Note: the PDK is modified. The flow below ran on ASAP7 with modified .lib files, in which the cells' delays, pin capacitances and power were randomly rescaled. The results are therefore not those of the original ASAP7. The other PDK files (.lef, .gds, wire RC) are unchanged.

### src/rtl/step_seq_pkg.sv
// Shared definitions for the control-step sequencer: state encoding and default step count.
package step_seq_pkg;

   localparam int STEPS_DEFAULT = 8;

   typedef enum logic [1:0] {
      ST_IDLE = 2'd0,
      ST_RUN  = 2'd1,
      ST_HALT = 2'd2
   } state_t;

endpackage : step_seq_pkg

### src/rtl/step_decode.sv
// Binary step index to one-hot step vector (bit idx_i set, all others clear).
module step_decode #(
   parameter int STEPS  = step_seq_pkg::STEPS_DEFAULT,
   parameter int STEP_W = $clog2(STEPS)
) (
   input  logic [STEP_W-1:0] idx_i,
   output logic [STEPS-1:0]  onehot_o
);

   localparam logic [STEPS-1:0] ONE = {{(STEPS-1){1'b0}}, 1'b1};

   // Shift a single set bit up to the requested step position.
   always_comb begin
      onehot_o = ONE << idx_i;
   end

endmodule : step_decode

### src/rtl/step_sequencer.sv
// Instruction control-step sequencer: walks T0..T(STEPS-1) with stall, early end,
// halt-at-boundary and abort, counting completed instructions.
module step_sequencer
   import step_seq_pkg::*;
#(
   parameter int STEPS  = STEPS_DEFAULT,
   localparam int STEP_W = $clog2(STEPS)
) (
   input  logic              iClk,
   input  logic              nRst,
   input  logic              iStart,
   input  logic              iStall,
   input  logic              iEnd,
   input  logic              iHalt,
   input  logic              iClear,
   output logic [STEPS-1:0]  oStep,
   output logic [STEP_W-1:0] oStepIdx,
   output logic              oBusy,
   output logic              oDone,
   output logic              oHalted,
   output logic [31:0]       oInsCnt
);

   localparam logic [STEP_W-1:0] LAST_STEP = STEP_W'(STEPS - 1);

   state_t             state_q, state_d;
   logic [STEP_W-1:0]  step_q, step_d;
   logic [STEPS-1:0]   step_oh_q, step_oh_d;
   logic [STEPS-1:0]   step_dec;
   logic               halt_pend_q, halt_pend_d;
   logic               done_q, done_d;
   logic [31:0]        ins_cnt_q, ins_cnt_d;

   // The one-hot step is decoded from the next index so oStep comes straight from a flop.
   step_decode #(
      .STEPS (STEPS)
   ) u_step_decode (
      .idx_i    (step_d),
      .onehot_o (step_dec)
   );

   // Next-state: abort first, then stall hold, then instruction end, then step advance.
   always_comb begin
      state_d     = state_q;
      step_d      = step_q;
      halt_pend_d = halt_pend_q;
      done_d      = 1'b0;
      ins_cnt_d   = ins_cnt_q;

      if (iClear) begin
         state_d     = ST_IDLE;
         step_d      = '0;
         halt_pend_d = 1'b0;
      end else begin
         case (state_q)
            ST_IDLE: begin
               halt_pend_d = 1'b0;
               step_d      = '0;
               if (iHalt) begin
                  state_d = ST_HALT;
               end else if (iStart) begin
                  state_d = ST_RUN;
               end
            end
            ST_RUN: begin
               if (iStall) begin
                  // Everything holds; iEnd is not looked at while stalled.
               end else if (iEnd || (step_q == LAST_STEP)) begin
                  done_d      = 1'b1;
                  ins_cnt_d   = ins_cnt_q + 32'd1;
                  step_d      = '0;
                  halt_pend_d = 1'b0;
                  if (halt_pend_q || iHalt) begin
                     state_d = ST_HALT;
                  end else if (iStart) begin
                     state_d = ST_RUN;
                  end else begin
                     state_d = ST_IDLE;
                  end
               end else begin
                  step_d = step_q + 1'b1;
                  if (iHalt) begin
                     halt_pend_d = 1'b1;
                  end
               end
            end
            ST_HALT: begin
               step_d      = '0;
               halt_pend_d = 1'b0;
            end
            default: begin
               state_d     = ST_IDLE;
               step_d      = '0;
               halt_pend_d = 1'b0;
            end
         endcase
      end

      step_oh_d = (state_d == ST_RUN) ? step_dec : '0;
   end

   // State and output registers with synchronous active-low reset.
   always_ff @(posedge iClk) begin
      if (!nRst) begin
         state_q     <= ST_IDLE;
         step_q      <= '0;
         step_oh_q   <= '0;
         halt_pend_q <= 1'b0;
         done_q      <= 1'b0;
         ins_cnt_q   <= '0;
      end else begin
         state_q     <= state_d;
         step_q      <= step_d;
         step_oh_q   <= step_oh_d;
         halt_pend_q <= halt_pend_d;
         done_q      <= done_d;
         ins_cnt_q   <= ins_cnt_d;
      end
   end

   assign oStep    = step_oh_q;
   assign oStepIdx = step_q;
   assign oBusy    = (state_q == ST_RUN);
   assign oHalted  = (state_q == ST_HALT);
   assign oDone    = done_q;
   assign oInsCnt  = ins_cnt_q;

endmodule : step_sequencer

### config.mk
export PLATFORM = asap7
export DESIGN_NAME = step_sequencer
export DESIGN_NICKNAME = d
export VERILOG_FILES = /design/src/rtl/step_seq_pkg.sv /design/src/rtl/step_decode.sv /design/src/rtl/step_sequencer.sv
export SDC_FILE = /design/constraint.sdc
export NUM_CORES = 1
export LEC_CHECK = 0
export ABC_AREA = 1
export BC_NLDM_LIB_FILES = /design/modified/asap7sc7p5t_AO_RVT_FF_nldm_211120.lib /design/modified/asap7sc7p5t_INVBUF_RVT_FF_nldm_220122.lib /design/modified/asap7sc7p5t_OA_RVT_FF_nldm_211120.lib /design/modified/asap7sc7p5t_SIMPLE_RVT_FF_nldm_211120.lib /design/modified/asap7sc7p5t_SEQ_RVT_FF_nldm_220123.lib
export BUFFER_PORTS_ARGS = -buffer_cell BUFx2_ASAP7_75t_R
export CORE_UTILIZATION = 45
export CORNER = BC
export CTS_BUF_LIST = BUFx8_ASAP7_75t_R BUFx16f_ASAP7_75t_R
export CTS_CLUSTER_DIAMETER = 8
export CTS_CLUSTER_SIZE = 40
export DETAILED_ROUTE_END_ITERATION = 16
export GPL_ROUTABILITY_DRIVEN = 0
export GPL_TIMING_DRIVEN = 0
export PLACE_DENSITY = 0.79
export SYNTH_ARGS = -nofsm -noshare
export SYNTH_HDL_FRONTEND = slang
export SYNTH_HIERARCHICAL = 1
export SYNTH_MINIMUM_KEEP_SIZE = 0
export SYNTH_SLANG_ARGS = --single-unit
### constraint.sdc
# times in ps, capacitances in fF
create_clock -name iClk -period 111 [get_ports iClk]
set_clock_uncertainty 5 [all_clocks]
set_input_delay 11.1 -clock iClk [delete_from_list [all_inputs] [get_ports iClk]]
set_output_delay 11.1 -clock iClk [all_outputs]
set_load 2 [all_outputs]
### asap7_excerpts/config.mk
# Excerpt of asap7/config.mk
# A value set with ?= is a default, which the design's own settings replace.
export DONT_USE_CELLS          = *x1p*_ASAP7* *xp*_ASAP7*
export DONT_USE_CELLS          += SDF* ICG*
export IO_PLACER_H             ?= M4
export IO_PLACER_V             ?= M5
export MIN_ROUTING_LAYER       ?= M2
export MIN_CLK_ROUTING_LAYER   ?= M4
export MAX_ROUTING_LAYER       ?= M7
### asap7_excerpts/tech.lef
# Excerpt of asap7/lef/asap7_tech_1x_201209.lef
LAYER M1
  TYPE ROUTING ;
  DIRECTION VERTICAL ;
  PITCH 0.036 ;
  WIDTH 0.018 ;
END M1
LAYER M2
  TYPE ROUTING ;
  DIRECTION HORIZONTAL ;
  WIDTH 0.018 ;
  PITCH 0.045 0.036 ;
END M2
LAYER M3
  TYPE ROUTING ;
  DIRECTION VERTICAL ;
  PITCH 0.036 ;
  WIDTH 0.018 ;
END M3
LAYER M4
  TYPE ROUTING ;
  DIRECTION HORIZONTAL ;
  PITCH 0.048 ;
  WIDTH 0.024 ;
END M4
LAYER M5
  TYPE ROUTING ;
  DIRECTION VERTICAL ;
  PITCH 0.048 ;
  WIDTH 0.024 ;
END M5
LAYER M6
  TYPE ROUTING ;
  DIRECTION HORIZONTAL ;
  PITCH 0.064 ;
  WIDTH 0.032 ;
END M6
LAYER M7
  TYPE ROUTING ;
  DIRECTION VERTICAL ;
  PITCH 0.064 ;
  WIDTH 0.032 ;
  TYPE ROUTING ;
  DIRECTION VERTICAL ;
END M7
# Excerpt of asap7/lef/asap7sc7p5t_28_R_1x_220121a.lef
SITE asap7sc7p5t
  CLASS CORE ;
  SIZE 0.054 BY 0.270 ;
END asap7sc7p5t
### asap7_excerpts/setRC.tcl
# Excerpt of asap7/setRC.tcl
# kohm/um and fF/um, for estimates until the routed wires are extracted.
set_layer_rc -layer M2 -resistance 4.62311E-02 -capacitance 1.84542E-01
set_layer_rc -layer M3 -resistance 3.63251E-02 -capacitance 1.53955E-01
set_layer_rc -layer M4 -resistance 2.03083E-02 -capacitance 1.89434E-01
set_layer_rc -layer M5 -resistance 1.93005E-02 -capacitance 1.71593E-01
set_layer_rc -layer M6 -resistance 1.18619E-02 -capacitance 1.76146E-01
set_layer_rc -layer M7 -resistance 1.25311E-02 -capacitance 1.47030E-01
set_wire_rc -signal -resistance 3.23151E-02 -capacitance 1.73323E-01
set_wire_rc -clock -resistance 5.13971E-02 -capacitance 1.44549E-01
### asap7_excerpts/modified/cells.lib
/* modified .lib: these are not the original PDK's values */
/* An excerpt, not the whole library; the values are the modified ones that the flow read. It holds,
   for a selection of cell families, the type with the most instances after synthesis of the first
   run. Some cells of the worst setup path after layout of the first run are included. Some of that
   path's arcs have their delay table, with only the index points near the path's slews and loads.
   Where several tables fit an arc's edges, the slowest sets its delay; tables that set no delay on
   this path are left out. Further tables are examples, with their first few index points only.
   Units and nominal conditions, the same in each file, are given once. Everything else is left out.
   */
/* /design/modified/asap7sc7p5t_AO_RVT_FF_nldm_211120.lib (modified) */
library (asap7sc7p5t_AO_RVT_FF_nldm_211120) {
  delay_model : table_lookup;
  capacitive_load_unit (1,ff);
  leakage_power_unit : "1pW";
  time_unit : "1ps";
  voltage_unit : "1V";
  nom_voltage : 0.77;
  lu_table_template (delay_template_7x7_x1) {
    variable_1 : input_net_transition;
    variable_2 : total_output_net_capacitance;
  }
  power_lut_template (power_template_7x7_x1) {
    variable_1 : input_transition_time;
    variable_2 : total_output_net_capacitance;
  }
  cell (AOI21x1_ASAP7_75t_R) {
    area : 0.11664;
    leakage_power () {
      value : 36.3567;
    }
    pin (Y) {
      direction : output;
      function : "(!A1 * !B) + (!A2 * !B)";
      timing () {
        related_pin : "A1";
        timing_sense : negative_unate;
        timing_type : combinational;
        cell_rise (delay_template_7x7_x1) {
          index_1 ("5, 10");
          index_2 ("0.36, 0.72");
          values ( \
            "2.92439, 3.43214", \
            "3.38509, 3.94956" \
          );
        }
      }
      internal_power () {
        related_pin : "B";
        when : "(!A1 * !A2)";
        rise_power (power_template_7x7_x1) {
          index_1 ("5, 10");
          index_2 ("0.36, 0.72, 1.44");
          values ( \
            "0.467712, 0.474598, 0.481755", \
            "0.459841, 0.463661, 0.4704" \
          );
        }
      }
    }
    pin (A1) {
      direction : input;
      capacitance : 1.35137;
    }
    pin (A2) {
      direction : input;
      capacitance : 1.18785;
    }
    pin (B) {
      direction : input;
      capacitance : 1.35337;
    }
  }
}
/* /design/modified/asap7sc7p5t_INVBUF_RVT_FF_nldm_220122.lib (modified) */
library (asap7sc7p5t_INVBUF_RVT_FF_nldm_211120) {
  lu_table_template (delay_template_7x7_x1) {
    variable_1 : input_net_transition;
    variable_2 : total_output_net_capacitance;
  }
  cell (BUFx2_ASAP7_75t_R) {
    area : 0.0729;
    leakage_power () {
      value : 50.4476;
    }
    pin (Y) {
      direction : output;
      function : "A";
      timing () {
        related_pin : "A";
        timing_sense : positive_unate;
        timing_type : combinational;
        cell_fall (delay_template_7x7_x1) {
          index_1 ("5, 10, 20");
          index_2 ("2.88, 5.76");
          values ( \
            "8.89513, 11.07", \
            "9.82971, 11.9878", \
            "11.6163, 13.7759" \
          );
        }
      }
    }
    pin (A) {
      direction : input;
      capacitance : 0.542419;
    }
  }
  cell (INVx1_ASAP7_75t_R) {
    area : 0.04374;
    leakage_power () {
      value : 26.4191;
    }
    pin (Y) {
      direction : output;
      function : "!A";
      timing () {
        related_pin : "A";
        timing_sense : negative_unate;
        timing_type : combinational;
        cell_fall (delay_template_7x7_x1) {
          index_1 ("5, 10, 20");
          index_2 ("1.44, 2.88, 5.76");
          values ( \
            "3.50833, 5.35114, 9.01956", \
            "4.36519, 6.25334, 9.88603", \
            "5.58811, 7.8974, 11.6871" \
          );
        }
      }
    }
    pin (A) {
      direction : input;
      capacitance : 0.512787;
    }
  }
  cell (INVx2_ASAP7_75t_R) {
    area : 0.05832;
    pin (Y) {
      direction : output;
      function : "!A";
      timing () {
        related_pin : "A";
        timing_sense : negative_unate;
        timing_type : combinational;
        cell_rise (delay_template_7x7_x1) {
          index_1 ("5, 10, 20");
          index_2 ("1.44, 2.88");
          values ( \
            "2.69014, 3.75932", \
            "3.4526, 4.6911", \
            "4.54242, 6.1946" \
          );
        }
      }
    }
    pin (A) {
      direction : input;
      capacitance : 0.990337;
    }
  }
}
/* /design/modified/asap7sc7p5t_OA_RVT_FF_nldm_211120.lib (modified) */
library (asap7sc7p5t_OA_RVT_FF_nldm_211120) {
  lu_table_template (delay_template_7x7_x1) {
    variable_1 : input_net_transition;
    variable_2 : total_output_net_capacitance;
  }
  cell (OA211x2_ASAP7_75t_R) {
    area : 0.11664;
    pin (Y) {
      direction : output;
      function : "(A1 * B * C) + (A2 * B * C)";
      timing () {
        related_pin : "C";
        timing_sense : positive_unate;
        timing_type : combinational;
        when : "(A1 * A2 * B)";
        cell_fall (delay_template_7x7_x1) {
          index_1 ("5, 10");
          index_2 ("1.44, 2.88");
          values ( \
            "20.9006, 23.137", \
            "22.0764, 24.323" \
          );
        }
      }
    }
    pin (A1) {
      direction : input;
      capacitance : 0.470814;
    }
    pin (A2) {
      direction : input;
      capacitance : 0.496265;
    }
    pin (B) {
      direction : input;
      capacitance : 0.380205;
    }
    pin (C) {
      direction : input;
      capacitance : 0.389117;
    }
  }
  cell (OA21x2_ASAP7_75t_R) {
    area : 0.10206;
    leakage_power () {
      value : 98.2662;
    }
    pin (Y) {
      direction : output;
      function : "(A1 * B) + (A2 * B)";
    }
    pin (A1) {
      direction : input;
      capacitance : 0.537971;
    }
    pin (A2) {
      direction : input;
      capacitance : 0.564186;
    }
    pin (B) {
      direction : input;
      capacitance : 0.553599;
    }
  }
}
/* /design/modified/asap7sc7p5t_SIMPLE_RVT_FF_nldm_211120.lib (modified) */
library (asap7sc7p5t_SIMPLE_RVT_FF_nldm_250407) {
  lu_table_template (delay_template_7x7) {
    variable_1 : input_net_transition;
    variable_2 : total_output_net_capacitance;
  }
  power_lut_template (power_template_7x7) {
    variable_1 : input_transition_time;
    variable_2 : total_output_net_capacitance;
  }
  cell (AND2x2_ASAP7_75t_R) {
    area : 0.08748;
    cell_leakage_power : 53.9198;
    leakage_power () {
      value : 53.9198;
    }
    pin (Y) {
      direction : output;
      function : "(A * B)";
      internal_power () {
        related_pin : "B";
        rise_power (power_template_7x7) {
          index_1 ("5, 10, 20");
          index_2 ("1.44, 2.88");
          values ( \
            "0.675645, 0.698207", \
            "0.665428, 0.68515", \
            "0.652571, 0.664769" \
          );
        }
      }
    }
    pin (A) {
      direction : input;
      capacitance : 0.441111;
    }
    pin (B) {
      direction : input;
      capacitance : 0.450069;
    }
  }
  cell (AND3x2_ASAP7_75t_R) {
    area : 0.10206;
    pin (Y) {
      direction : output;
      function : "(A * B * C)";
      timing () {
        related_pin : "A";
        timing_sense : positive_unate;
        timing_type : combinational;
        cell_rise (delay_template_7x7) {
          index_1 ("5, 10");
          index_2 ("1.44, 2.88");
          values ( \
            "10.0933, 11.5866", \
            "10.7528, 12.2462" \
          );
        }
      }
    }
    pin (A) {
      direction : input;
      capacitance : 0.510218;
    }
    pin (B) {
      direction : input;
      capacitance : 0.477621;
    }
    pin (C) {
      direction : input;
      capacitance : 0.503504;
    }
  }
  cell (NAND2x1_ASAP7_75t_R) {
    area : 0.08748;
    cell_leakage_power : 37.2416;
    leakage_power () {
      value : 37.2416;
    }
    pin (Y) {
      direction : output;
      function : "(!A) + (!B)";
      timing () {
        related_pin : "A";
        timing_sense : negative_unate;
        timing_type : combinational;
        cell_rise (delay_template_7x7) {
          index_1 ("5, 10");
          index_2 ("0.72, 1.44, 2.88");
          values ( \
            "5.58356, 7.02518, 9.8275", \
            "6.76367, 8.2139, 11.0353" \
          );
        }
      }
    }
    pin (A) {
      direction : input;
      capacitance : 0.927923;
    }
    pin (B) {
      direction : input;
      capacitance : 0.929273;
    }
  }
  cell (NOR2x1_ASAP7_75t_R) {
    area : 0.08748;
    cell_leakage_power : 21.1015;
    leakage_power () {
      value : 21.1015;
    }
    pin (Y) {
      direction : output;
      function : "(!A * !B)";
      timing () {
        related_pin : "A";
        timing_sense : negative_unate;
        timing_type : combinational;
        cell_rise (delay_template_7x7) {
          index_1 ("5, 10, 20");
          index_2 ("0.72, 1.44");
          values ( \
            "6.31528, 8.07355", \
            "7.44964, 9.26403", \
            "8.91106, 11.0743" \
          );
        }
      }
    }
    pin (A) {
      direction : input;
      capacitance : 0.860658;
    }
    pin (B) {
      direction : input;
      capacitance : 0.87231;
    }
  }
  cell (OR3x1_ASAP7_75t_R) {
    area : 0.08748;
    cell_leakage_power : 42.2279;
    leakage_power () {
      value : 42.2279;
    }
    pin (Y) {
      direction : output;
      function : "(A) + (B) + (C)";
      timing () {
        related_pin : "B";
        timing_sense : positive_unate;
        timing_type : combinational;
        cell_rise (delay_template_7x7) {
          index_1 ("20, 40");
          index_2 ("0.72, 1.44, 2.88");
          values ( \
            "7.18422, 8.26659, 10.28", \
            "8.59115, 9.67037, 11.6868" \
          );
        }
      }
    }
    pin (A) {
      direction : input;
      capacitance : 0.653695;
    }
    pin (B) {
      direction : input;
      capacitance : 0.613187;
    }
    pin (C) {
      direction : input;
      capacitance : 0.646268;
    }
  }
}
/* /design/modified/asap7sc7p5t_SEQ_RVT_FF_nldm_220123.lib (modified) */
library (asap7sc7p5t_SEQ_RVT_FF_nldm_220123) {
  lu_table_template (delay_template_7x7) {
    variable_1 : input_net_transition;
    variable_2 : total_output_net_capacitance;
  }
  power_lut_template (passive_power_template_7x1) {
    variable_1 : input_transition_time;
  }
  cell (DFFHQNx1_ASAP7_75t_R) {
    area : 0.2916;
    leakage_power () {
      value : 70.8281;
    }
    pin (QN) {
      direction : output;
      function : "IQN";
      timing () {
        related_pin : "CLK";
        timing_sense : non_unate;
        timing_type : rising_edge;
        cell_rise (delay_template_7x7) {
          index_1 ("5, 10");
          index_2 ("2.88, 5.76, 11.52");
          values ( \
            "26.7957, 32.5392, 42.5929", \
            "27.7655, 33.5219, 43.5838" \
          );
        }
      }
    }
    pin (CLK) {
      direction : input;
      capacitance : 0.417608;
      internal_power () {
        when : "(!D * !QN)";
        fall_power (passive_power_template_7x1) {
          index_1 ("5, 10");
          values ( \
            "1.24819, 1.23812" \
          );
        }
      }
    }
    pin (D) {
      direction : input;
      capacitance : 0.49708;
    }
    ff (IQN,IQNN) {
      clocked_on : "CLK";
      next_state : "!D";
    }
  }
}
Results with the modified .lib:
* After elaboration in Yosys (flattened, before gate mapping)
Index checks and enable logic that the tools add are counted.
** Cells by class
- Bitwise gates (word level) :: 4
- $add $sub $neg :: 2
- Equality and inequality tests :: 4
- Multiplexer cells :: 15
- Shift operators :: 1
- Reduce and logical (&&, ||, !) cells :: 9
** Operator list (count)
- $add A32 B1 Y32 const B :: 1
- $mux W2 :: 6
- $mux W3 :: 4
- $shl A1 B3 Y8 const A :: 1
- $pmux W2 S3 :: 1
- $eq A2 B1 Y1 const B :: 2
- $mux W1 :: 4
- $not A1 Y1 :: 4
- $reduce_and A2 Y1 :: 2
- $reduce_and A4 Y1 :: 1
- $reduce_or A4 Y1 :: 1
- $add A3 B1 Y3 const B :: 1
- $eq A3 B3 Y1 const B :: 1
- $reduce_or A3 Y1 :: 1
- $eq A2 B2 Y1 const B :: 1
- $logic_not A2 Y1 :: 1
- $logic_or A1 B1 Y1 :: 2
- $reduce_bool A2 Y1 :: 1
** Word-level totals
- Word-level logic and storage cells :: 41
- Register bits after elaboration :: 47
- Output and inout bits :: 46
- Bits of input ports :: 7

* Longest topological paths before layout
Gate-level depths: netlist of the first run.
- Word-level depth :: 8
- Depth in mapped cells :: 10
- Gate-level depth less buffers :: 9

* By module
The synthesis of the first run kept the hierarchy.
** By module, submodules not included
- step_sequencer :: area each 37.646 um^2, cells an instance 324, instances 1, seq. area each 13.705 um^2
- step_decode :: area each 0.991 um^2, cells an instance 11, instances 1, seq. area each 0.000 um^2

* Least setup slack after synthesis of the first run
Ideal clock, no wire load.
- Path type :: register to register
- Start :: register state_q[0]
- End :: register ins_cnt_q[24], in the netlist oInsCnt[24]
- Arrival :: 90.6 ps
- Data required time :: 96.8 ps
- Stages on the path, launching flop included :: 8
- Path buffers :: 1
- Path slack :: 6.2 ps
- Setup time :: 9.2 ps
- Period minus slack after synthesis :: 104.8 ps
- Cell sequence :: DFFHQNx1 OR3x1 AOI211x1 BUFx6f AND4x1 NOR2x1 INVx1 AND2x4
** Between the ends
- Cells in the longest elaborated chain, start to end :: 2
** RTL lines
- start: declaration :: RTL line step_sequencer.sv:26 : state_t state_q, state_d;
- start signal: assignment :: RTL line step_sequencer.sv:112 : state_q <= state_d;
- $eq A2 B1 Y1 :: RTL line step_sequencer.sv:55 : case (state_q)
- $reduce_and A4 Y1 (no source line)
- end signal: assignment :: RTL line step_sequencer.sv:117 : ins_cnt_q <= ins_cnt_d;
- end: declaration :: RTL line step_sequencer.sv:32 : logic [31:0] ins_cnt_q, ins_cnt_d;
No other way between the ends.
A chain may end at the register's enable or synchronous reset.

* Worst setup path in the final report of the first run
- Start :: register state_q[0]
- End :: register step_oh_q[5], in the netlist oStep[5]
** Between the ends
- Elaborated cells between the ends (all ways) :: 14
- Those cells by class :: eq/ne (3); shift (1); mux (8); reduce/logical (2)
** RTL lines
- $eq A2 B1 Y1 :: RTL line step_sequencer.sv:55
- $mux W3 :: RTL line step_sequencer.sv:55
- $mux W3 :: RTL line step_sequencer.sv:50 : if (iClear) begin
- named net step_d[1] :: RTL line step_sequencer.sv:27 : logic [STEP_W-1:0] step_q, step_d;
- $shl A1 B3 Y8 :: RTL line step_decode.sv:14 : onehot_o = ONE << idx_i;
- named net step_dec[5] :: RTL line step_sequencer.sv:29 : logic [STEPS-1:0] step_dec;
- end signal: assignment :: RTL line step_sequencer.sv:114 : step_oh_q <= step_oh_d;
- end: declaration :: RTL line step_sequencer.sv:28 : logic [STEPS-1:0] step_oh_q, step_oh_d;
The timed path passes the listed nets, and every way through them passes these cells.

* Cells and area after synthesis of the first run, for the excerpt's cell types
** Cells by type
- AND2x2 :: count 71, area of all instances 6.211 um^2
- DFFHQNx1 :: count 47, area of all instances 13.705 um^2
- INVx1 :: count 36, area of all instances 1.575 um^2
- INVx2 :: count 28, area of all instances 1.633 um^2
- AOI21x1 :: count 25, area of all instances 2.916 um^2
- NAND2x1 :: count 14, area of all instances 1.225 um^2
- AND3x2 :: count 8, area of all instances 0.816 um^2
- BUFx2 :: count 6, area of all instances 0.437 um^2
- NOR2x1 :: count 5, area of all instances 0.437 um^2
- OA21x2 :: count 4, area of all instances 0.408 um^2
- OR3x1 :: count 3, area of all instances 0.262 um^2
- OA211x2 :: count 1, area of all instances 0.117 um^2
- other types (15) :: count 87, area of all instances 8.894 um^2
- total :: count 335, area of all instances 38.637 um^2

* Cell delays on the worst setup path of the routed design of the first run
Extracted parasitics: loads include the wires, and delays are computed at the effective capacitance, not at the whole load.
** Start of the path
- Path type :: register to register
- Launch clock arrival :: 20.6 ps
** Arcs
- DFFHQNx1 :: arc CLK->QN, edges rise->rise, input wire delay 0.0 ps, input transition 7.4 ps, fanout 5, load capacitance 3.76 fF, cell delay 28.9 ps, output arrival 49.5 ps
- OR3x1 :: arc B->Y, edges rise->rise, input wire delay 0.3 ps, input transition 20.0 ps, fanout 3, load capacitance 2.47 fF, cell delay 9.6 ps, output arrival 59.4 ps
- INVx1 :: arc A->Y, edges rise->fall, input wire delay 0.2 ps, input transition 8.9 ps, fanout 5, load capacitance 2.96 fF, cell delay 6.0 ps, output arrival 65.6 ps
- OA211x2 :: arc C->Y, edges fall->fall, input wire delay 0.2 ps, input transition 9.5 ps, fanout 1, load capacitance 0.56 fF, cell delay 20.6 ps, output arrival 86.3 ps
- BUFx2 :: arc A->Y, edges fall->fall, input wire delay 0.0 ps, input transition 6.9 ps, fanout 6, load capacitance 3.87 fF, cell delay 9.8 ps, output arrival 96.2 ps
- INVx2 :: arc A->Y, edges fall->rise, input wire delay 0.4 ps, input transition 7.9 ps, fanout 4, load capacitance 2.43 fF, cell delay 3.8 ps, output arrival 100.5 ps
- AND3x2 :: arc A->Y, edges rise->rise, input wire delay 0.2 ps, input transition 5.3 ps, fanout 1, load capacitance 0.56 fF, cell delay 9.2 ps, output arrival 109.8 ps
- AND2x2 :: arc B->Y, edges rise->rise, input wire delay 0.0 ps, input transition 3.9 ps, fanout 1, load capacitance 0.57 fF, cell delay 6.5 ps, output arrival 116.4 ps
** At the end point
- Arrival :: 116.4 ps
- Data required time :: 119.8 ps
- Path slack :: 3.4 ps

Results with the modified .lib:
==> key figures, run 1 <==
Final layout
  • Syn-to-layout area delta: 19.1%
  • Share of cells above drive strength 1: 48.5%
  • Fin nets: 407
  • Final Cell Area: 46.0 um^2
  • Footprint of the multi-input gates: 20.9 um^2
  • Number of fill cells: 439
  • Sequential cell area: 13.7 um^2
  • # diodes: 0
  • Fin util: 54.3%

Pwr
  • Sw Ratio: 13.3%
  • Seq pwr share: 68.7%
  • P_int: 1.40 mW
  • Psw: 0.216 mW
  • Clock share of power: 27.7%
  • Pwr Density: 35200 mW/mm^2
  • LEAKAGE: 17.1 nW
  • Total power: 1.62 mW
  • IR drop worst, VDD: 9.69 mV
  • Combinational share of power: 3.6%

Global routing
  • GR Util All Layers: 7.40%
  • First-pass GRT wire length: 1200 um
  • Largest net degree at the start of global routing: 14
  • GR Overflow Total: 0
  • Vias in the first global route: 2688

Floorplan
  • Die height: 11.3 um
  • Core Region: 84.8 um^2
  • # rows: 34
  • Die Width: 11.3 um
  • Starting density of the core: 45.6%
  • DIE AREA: 127 um^2
  • Ports: 53

Route
  • Via density: 6.10
  • ANT nets after route: 0
  • Residual DRC: 0
  • Starting DRT DRC Count: 55
  • Total Wirelength: 721 um
  • Drt wl/cell: 1.54 um
  • DRT Pass-1 Iters: 6
  • Vias: 2857

STA
  • Hold Violations, Final: 0
  • Achievable Freq: 9290 MHz
  • RSZ-0062 raised after global routing: false
  • Tcrit/Tclk final: 96.9%
  • Worst slew pin tran: 32.8 ps
  • Final setup viols: 0
  • Slew headroom: 89.8%
  • Slew Limit Fails: 0
  • Final Critical Period: 108 ps
  • Final setup margin: 3.39 ps

Clock network
  • Clock transition at path regs: 7 ps
  • CTS tree: built
  • Num CTS Buffers: 5
  • Clock buffer depth: 2
  • H-Tree Depth: 2
  • Clk root buf: BUFx8
  • Worst-Skew Late Latency: 21 ps
  • Post-CTS sizing: 0
  • CTS Sinks: 47

Worst setup path
  • CP peak stage delay: 29 ps
  • Crit-path cells: OR3x1 > INVx1 > OA211x2 > BUFx2 > INVx2 > AND3x2 > AND2x2
  • WP data arrival: 116 ps
  • Worst setup path class: flip-flop to flip-flop
  • Critical path fanouts, max: 6
  • Setup crit end kind: flip-flop
  • Worst EP required: 120 ps
  • CP max stage cell: DFFHQNx1
  • Crit path launch type: flip-flop

Logic synthesis
  • Area of the mapped netlist: 38.6 um^2
  • Fraction of registers with async set/reset: 0%
  • Cells after Synth: 335
  • Distinct cell type count after synthesis: 27
  • Post-Syn Area per Cell: 0.115 um^2
  • Sequential area share after synthesis: 35.5%
  • #FFs+latches synth: 47
  • Total number of yosys warnings: 33
  • Syn nets: 342
  • Ys flop type: DFFHQNx1

Worst hold path
  • HP Class: input port to flip-flop

Placement
  • Pre-CTS worst setup slack: -2.98 ps
  • DP Area: 44.3 um^2
  • Port bufs: 51
  • DP HPWL: 564 um

Flow run
  • Max Cap Viol: 0

Run status
  • Status: finished clean
kinds of logic after synthesis:
| kind of cell | Yosys count | share of synthesized area, % |
|---|---|---|
| compound gates | 53 | 15.4 |
| buf+inv | 74 | 10.5 |
| flops | 47 | 35.5 |
| simple gates | 161 | 38.7 |
layout make-up:
class	count	area share, %
buffer	9	1.65
clock buffer	6	2.28
tap	68	4.31
multi-input combinational	214	45.4
inverter	65	7.13
clock inverter	1	0.158
sequential	47	29.8
timing repair buffer	58	9.26
power groups by stage:
stage | clock, mW | sequential, mW | combinational, mW
2_1_floorplan | 0 | 1.13 | 0.0417
5_1_grt | 0.471 | 1.11 | 0.0617
3_3_place_gp | 0 | 1.13 | 0.0540
4_1_cts | 0.452 | 1.11 | 0.0589
6_report | 0.448 | 1.11 | 0.0586
3_5_place_dp | 0 | 1.13 | 0.0545
repair_timing:
action                                 4_1_cts  5_1_grt
hold buffers                                 5        0
setup buffers                                2        0
setup endpoints to repair                    2        0
endpoints found under the hold margin        9        0
Yosys cell counts, types with 4 or more instances:
cell / count / share of area [%]
AND2x2: 71 / 16
AND2x4: 6 / 2.3
AND3x1: 39 / 8.8
AND3x2: 8 / 2.1
AND4x1: 10 / 2.6
AO21x1: 16 / 3.6
AOI21x1: 25 / 7.5
BUFx2: 6 / 1.1
DFFHQNx1: 47 / 35
INVx1: 36 / 4.1
INVx2: 28 / 4.2
NAND2x1: 14 / 3.2
NOR2x1: 5 / 1.1
OA21x2: 4 / 1.1
sequential cells by signal, indices dropped and copies added (netlist names):
name	cells
halt_pend_q	1
oDone	1
oInsCnt	32
oStep	8
oStepIdx	3
state_q	2
metal layers:
metal	vias to the layer above	wire length (um)	global-route usage, %
M5	0	29	2.55
M3	144	347	14.3
M6	0	0	0
M4	34	60	2.45
M1	1197	-	-
M2	1482	284	16.8
M7	-	0	0
layout by cell type (no fill, tap or decap), types with 3 or more instances in the layout:
cell / synthesis / final
AND2x2: 71 / 71
BUFx2: 6 / 62
DFFHQNx1: 47 / 47
AND3x1: 39 / 39
INVx1: 36 / 36
INVx2: 28 / 28
AOI21x1: 25 / 25
AO21x1: 16 / 16
NAND2x1: 14 / 14
AND4x1: 10 / 10
AND3x2: 8 / 8
AND2x4: 6 / 6
BUFx8: 0 / 6
NOR2x1: 5 / 5
BUFx3: 2 / 4
OA21x2: 4 / 4
OR3x1: 3 / 3
AOI211x1: 3 / 3
NAND3x1: 3 / 3
critical path: cells and delay by family (launching register included):
| family | cells | cell delay (ps) |
|---|---|---|
| AND/OR/NAND/NOR | 3 | 25 |
| flip-flops | 1 | 29 |
| AO/OA/AOI/OAI | 1 | 21 |
| buffers and inverters | 3 | 20 |
worst paths after layout:
path	start	end	slack (ps)	depth (start not counted)
worst max-delay path	state_q[0]	oStep[5]	3	7
worst min-delay path	iHalt	halt_pend_q	0.7	4
worst max register to register	state_q[0]	oStep[5]	3	7
worst min register to register	oInsCnt[1]	oInsCnt[1]	17	1
metrics by stage:
| step | std cells | hold WS (ps) | setup TNS, ps |
|---|---|---|---|
| 3_3_place_gp | 454 | 13.7 | -6.24 |
| 5_1_grt | 468 | 1.19 | 0 |
| 2_1_floorplan | 335 | 6.51 | 0 |
| 3_5_place_dp | 454 | 13.8 | -5.64 |
| 6_report | 468 | 0.662 | 0 |
| 4_1_cts | 468 | 0.805 | 0 |
No activity file was read; power rests on OpenSTA's default activity.
==> inputs of run 2 (changes only) <==
CTS_CLUSTER_SIZE = default   (was 40)
HOLD_SLACK_MARGIN = 3.0   (was default)
Results with the modified .lib:
==> run 2 against run 1 <==
Against the previous run:
- cell count grew 0.64%
- clock power barely moved
- critical path depth is the same
- maximum frequency is essentially flat
- setup slack improved by 0.10 ps
- total power is 0.21% higher
- non-clock buffer count increased by 3
- sequential power is essentially flat
- first-iteration DRC count rose by 9.1%
- global-route usage about the same
- critical path type unchanged
==> key figures, run 2 (synthesis results as in run 1) <==
Floorplan
  • DIE AREA: 127 um^2 (unchanged)
  • Ports: 53 (unchanged)
  • Die height: 11.3 um (unchanged)
  • Die Width: 11.3 um (unchanged)
  • Starting density of the core: 45.6% (unchanged)
  • # rows: 34 (unchanged)
  • Core Region: 84.8 um^2 (unchanged)

Placement
  • Port bufs: 51 (unchanged)
  • DP HPWL: 564 um (unchanged)
  • Pre-CTS worst setup slack: -2.98 ps (unchanged)
  • Dpl cells: 454 (unchanged)

STA
  • Final setup viols: 0 (unchanged)
  • Slew headroom: 89.8% (about the same)
  • Final setup TNS: 0 ps (unchanged)
  • Worst slew pin tran: 32.6 ps (-0.158 ps)
  • Hold Violations, Final: 0 (unchanged)
  • Final setup margin: 3.49 ps (+0.102 ps)
  • Tcrit/Tclk final: 96.9% (about the same)
  • RSZ-0062 raised after global routing: false
  • Achievable Freq: 9300 MHz (about the same)
  • Slew Limit Fails: 0 (unchanged)
  • Final Critical Period: 108 ps (-0.102 ps)
  • Hold Slack: 3.35 ps (+2.69 ps)

Pwr
  • LEAKAGE: 17.2 nW (+0.51%)
  • Total power: 1.62 mW (+0.21%)
  • IR drop worst, VDD: 9.70 mV (about the same)
  • Pwr Density: 35100 mW/mm^2 (-0.26%)

Clock network
  • Clock transition at path regs: 7 ps (about the same)
  • Clk root buf: BUFx8
  • Num CTS Buffers: 5 (unchanged)
  • Worst-Skew Late Latency: 21 ps (about the same)
  • Clock buffer depth: 2 (unchanged)
  • CTS tree: built
  • Post-CTS sizing: 0 (unchanged)
  • H-Tree Depth: 2 (unchanged)
  • CTS Sinks: 47 (unchanged)

Route
  • Drt wl/cell: 1.54 um (about the same)
  • Starting DRT DRC Count: 60 (+9.1%)
  • Vias: 2866 (+0.32%)
  • ANT nets after route: 0 (unchanged)
  • Total Wirelength: 725 um (+0.55%)
  • Via density: 6.08 (-0.32%)
  • Residual DRC: 0 (unchanged)
  • DRT Pass-1 Iters: 2 (-4)

Final layout
  • Share of cells above drive strength 1: 48.9% (+0.38 points)
  • # diodes: 0 (unchanged)
  • Cell Count, Final, Fillers Out: 471 (+0.64%)
  • Fin nets: 410 (+0.74%)
  • Number of fill cells: 436 (-0.68%)
  • Most frequent cells in the layout: 71 x AND2x2, 65 x BUFx2, 47 x DFFHQNx1, 39 x AND3x1, 36 x INVx1
  • Syn-to-layout area delta: 19.6%
  • Max reg flops: 32 (unchanged)
  • Commonest non-fill, non-tap cell in the layout: AND2x2

Global routing
  • Routing usage on M2: 16.8% (-0.030 points)
  • M4 Usage GRT: 2.45% (unchanged)
  • GR Util All Layers: 7.41% (+0.011 points)
  • GRT busiest layer: M2
  • GR Overflow Total: 0 (unchanged)
  • Largest net degree at the start of global routing: 14 (unchanged)
  • First-pass GRT wire length: 1210 um (+0.17%)
  • Vias in the first global route: 2700 (+0.45%)
  • M3 Usage GRT: 14.4% (+0.074 points)

Worst setup path
  • WP data arrival: 116 ps (about the same)
  • Setup crit end kind: flip-flop
  • Worst reg2reg setup slack: 3 ps (about the same)
  • Cells on worst reg2reg path: 7 (unchanged)
  • Crit path capture: oStep[5]
  • Worst r2r dst: oStep[5]
  • Worst EP required: 120 ps (about the same)
  • Critical path startpoint: state_q[0]
  • Crit path launch type: flip-flop
  • Worst setup path class: flip-flop to flip-flop
  • RR Startpoint: state_q[0]
  • Critical path fanouts, max: 6 (unchanged)

Run status
  • Status: finished clean

Flow run
  • Max Cap Viol: 0 (unchanged)

Worst hold path
  • HP Class: input port to flip-flop
## run 2: worst max-delay path, cell delays in order (launching register included)
cell and delay, ps:
DFFHQNx1 29, OR3x1 10, INVx1 6, OA211x2 21, BUFx2 10, INVx2 4, AND3x2 9, AND2x2 6
## run 2: layout make-up
cell class	count	area (um^2)	area share, %
sequential	47	13.7	29.7
tap	68	1.98	4.29
buffer	9	0.758	1.64
timing repair buffer	61	4.48	9.68
clock inverter	1	0.0729	0.158
clock buffer	6	1.05	2.27
inverter	65	3.28	7.10
multi-input combinational	214	20.9	45.2
## run 2: power breakdown
| group | leakage (nW) | total, mW | internal (mW) | switching (mW) |
|---|---|---|---|---|
| logic | 13.0 | 0.0610 | 0.0296 | 0.0314 |
| clock network | 0.569 | 0.449 | 0.265 | 0.184 |
| registers | 3.64 | 1.11 | 1.11 | 0.00147 |
## run 2: what timing repair did
| action | CTS | global route |
|---|---|---|
| hold buffers | 7 | 1 |
| setup endpoints to repair | 2 | 0 |
| setup buffers | 2 | 0 |
| hold endpoints to repair | 10 | 1 |
## run 2: worst min path at each step
stage	to	cells after the start	from
finish	state_q[0]	4	iStart
floorplan	state_q[1]	2	iClear
detailed placement	state_q[1]	3	iClear
global route	oStepIdx[0]	4	iStall
global placement	state_q[1]	3	iClear
CTS	oInsCnt[19]	3	nRst
## run 2: per-layer routing
layer  wire, um  part of all wire (%)  vias up
M6            0                     0        0
M1            -                     -     1203
M7            0                     0        -
M5           28                   3.9        0
M4           57                   7.9       34
M3          349                    48      142
M2          290                    40     1487
## run 2: metrics by stage
| stage | util [%] | cell area [um^2] |
|---|---|---|
| after global routing | 54.5 | 46.2 |
| after global placement | 52.3 | 44.3 |
| after floorplan | - | 38.6 |
| after detailed placement | 52.3 | 44.3 |
| final | 54.5 | 46.2 |
| after CTS | 54.4 | 46.1 |
==> inputs of run 3 (changes only) <==
ABC_AREA = default   (was 1)
Results with the modified .lib:
==> run 3 against run 2 <==
Against the previous run:
- the run now ends with setup timing unresolved
- wire length decreased by 0.97%
- synthesized cell count decreased by 12%
- design area shrank 2.9%
- via count decreased by 2.5%
- area after synthesis shrank 8.7%
- hold slack better by 0.53 ps
- combinational power shrank 19%
- critical endpoint is now oInsCnt[20]
- largest cell class unchanged
- highest routed layer unchanged
==> key figures, run 3 <==
Clock network
  • Clock buffer depth: 2 (unchanged)
  • Clk root buf: BUFx8
  • CTS Sinks: 47 (unchanged)
  • CTS tree: built
  • Clock transition at path regs: 9 ps (+2 ps)
  • Num CTS Buffers: 5 (unchanged)
  • H-Tree Depth: 2 (unchanged)
  • Worst-Skew Late Latency: 21 ps (about the same)

Final layout
  • Max reg flops: 32 (unchanged)
  • Fin nets: 389 (-5.1%)
  • Most frequent cells in the layout: 62 x BUFx2, 51 x INVx1, 43 x DFFHQNx1, 30 x BUFx3, 30 x OR3x1
  • Cell Count, Final, Fillers Out: 447 (-5.1%)
  • Syn-to-layout area delta: 27.2%
  • Share of cells above drive strength 1: 44.9% (-4.0 points)
  • Final Cell Area: 44.9 um^2 (-2.9%)
  • # diodes: 0 (unchanged)
  • Commonest non-fill, non-tap cell in the layout: BUFx2
  • Number of fill cells: 413 (-5.3%)

Pwr
  • IR drop worst, VDD: 11.1 mV (+15%)
  • Pwr Density: 35400 mW/mm^2 (+1.0%)
  • LEAKAGE: 18.5 nW (+7.5%)

Logic synthesis
  • Distinct cell type count after synthesis: 25 (-7.4%)
  • Fraction of registers with async set/reset: 0% (unchanged)
  • #FFs+latches synth: 47 (unchanged)
  • Leading area contributor after synthesis: DFFHQNx1
  • Post-Syn Area per Cell: 0.120 um^2 (+4.0%)
  • Sequential area share after synthesis: 38.9% (+3.4 points)
  • Area share of the largest cell type after synthesis: 38.9% (+3.4 points)
  • Top-count cell post-synth: INVx1
  • Ys flop type: DFFHQNx1
  • Area contributors post-synth: DFFHQNx1 39%, OR3x1 7.9%, INVx1 6.3%, AND2x2 5.7%, OAI21x1 5.6%
  • Area of the mapped netlist: 35.3 um^2 (-8.7%)
  • Most frequent cells after synthesis: 51 x INVx1, 47 x DFFHQNx1, 32 x OR3x1
  • Syn nets: 301 (-12%)
  • Total number of yosys warnings: 33 (unchanged)
  • Cells after Synth: 294 (-12%)

Floorplan
  • Die height: 10.9 um (-3.7%)
  • Starting density of the core: 46.4% (+0.80 points)
  • Die Width: 10.9 um (-3.7%)
  • # rows: 32 (-5.9%)
  • Core Region: 76.0 um^2 (-10%)
  • Ports: 53 (unchanged)
  • DIE AREA: 118 um^2 (-7.2%)

Global routing
  • Largest net degree at the start of global routing: 16 (+2)
  • GR Util All Layers: 7.63% (+0.23 points)
  • First-pass GRT wire length: 1200 um (-0.66%)
  • Vias in the first global route: 2693 (-0.26%)
  • GR Overflow Total: 0 (unchanged)

Route
  • Via density: 6.25 (+2.7%)
  • ANT nets after route: 0 (unchanged)
  • DRT Pass-1 Iters: 4 (+2)
  • Drt wl/cell: 1.61 um (+4.4%)
  • Vias: 2793 (-2.5%)
  • Residual DRC: 0 (unchanged)
  • Starting DRT DRC Count: 62 (+3.3%)
  • Total Wirelength: 718 um (-0.97%)

Worst setup path
  • Critical path fanouts, max: 5 (-1)
  • Crit path launch type: flip-flop
  • Worst EP required: 123 ps (+3 ps)
  • WP data arrival: 126 ps (+10 ps)
  • Setup crit end kind: flip-flop
  • Worst setup path class: flip-flop to flip-flop

STA
  • Final setup viols: 5 (+5)
  • Achievable Freq: 8750 MHz (-5.9%)
  • Slew headroom: 91.7% (+1.9 points)
  • Final Critical Period: 114 ps (+6.75 ps)
  • Worst slew pin tran: 26.6 ps (-5.99 ps)
  • Final setup TNS: -9.07 ps (-9.07 ps)
  • Tcrit/Tclk final: 103% (+6.1 points)
  • Slew Limit Fails: 0 (unchanged)
  • Final setup margin: -3.26 ps (-6.75 ps)
  • RSZ-0062 raised after global routing: true
  • Hold Violations, Final: 0 (unchanged)

Placement
  • DP Area: 40.9 um^2 (-7.8%)
  • Dpl cells: 408 (-10%)
  • Port bufs: 50 (-2.0%)
  • DP HPWL: 514 um (-8.9%)

Flow run
  • Max Cap Viol: 0 (unchanged)

Worst hold path
  • HP Class: input port to flip-flop

Run status
  • Failing checks: setup timing
  • Status: complete, but fails checks
[run 3: area by class of cell]
| class | count | area (um^2) | share of cell area [%] |
|---|---|---|---|
| plain buffers | 14 | 1.31 | 2.92 |
| clock buffers | 5 | 0.875 | 1.95 |
| clock inverters | 3 | 0.233 | 0.520 |
| inverters | 55 | 2.46 | 5.49 |
| multi-input cells | 177 | 17.9 | 40.0 |
| flip-flops and latches | 47 | 13.8 | 30.7 |
| well taps | 64 | 1.87 | 4.16 |
| repair buffers | 82 | 6.42 | 14.3 |
[run 3: where the power goes]
part	internal, mW	leakage, nW	total (mW)	switching (mW)
registers	1.11	3.73	1.11	0.00101
clock network	0.237	0.574	0.432	0.195
logic	0.0224	14.2	0.0497	0.0272
[run 3: path summary, 6_finish.rpt]
kind,end,start,slack [ps],cells past startpoint
setup / recovery,oInsCnt[20],oInsCnt[6],-3,6
hold / removal,oStepIdx[0],iEnd,4,4
setup reg to reg,oInsCnt[20],oInsCnt[6],-3,6
hold reg to reg,oInsCnt[31],oInsCnt[31],21,3
[run 3: per-stage QoR]
stage          setup WS (ps)  hold WS, ps  util, %  power, mW
5_1_grt                -4.76         4.20     59.0       1.61
3_3_place_gp           -9.68         14.5     53.7       1.18
4_1_cts                -2.41         4.24     58.6       1.59
2_1_floorplan          -3.71         7.06        -       1.17
3_5_place_dp           -10.4         14.4     53.7       1.18
6_report               -3.26         3.88     59.0       1.59
[run 3: logic make-up (layout without fill, tap and decap cells)]
group / after synthesis / count (layout) / synth area share (%)
AOI/OAI and AO/OA: 34 / 34 / 10.6
DFF: 47 / 47 / 38.9
and+or+nand+nor: 134 / 134 / 36.0
xor gates and xnor gates: 9 / 9 / 4.09
buffers and inverters: 70 / 159 / 10.4
[run 3: what timing repair did]
action	4_1_cts	5_1_grt
pin swaps	12	7
setup buffers	22	4
hold endpoints to repair	9	0
resized for setup	7	6
hold buffers	5	0
endpoints found under the setup margin	19	17
cloned	1	0
[run 3: routing by layer]
metal / vias to the layer above / GRT usage [%] / wire length [um]
M2: 1440 / 17.0 / 281
M1: 1154 / - / -
M5: 0 / 1.94 / 17
M4: 28 / 2.64 / 70
M6: 0 / 0 / 0
M3: 171 / 15.4 / 348
M7: - / 0 / 0
[run 3: worst max-delay path, cell delays in order (launching register included)]
cell and delay, ps:
DFFHQNx1 23, OR5x1 19, OR4x1 16, OR3x1 12, BUFx6f 8, OA21x2 12, OA21x2 12
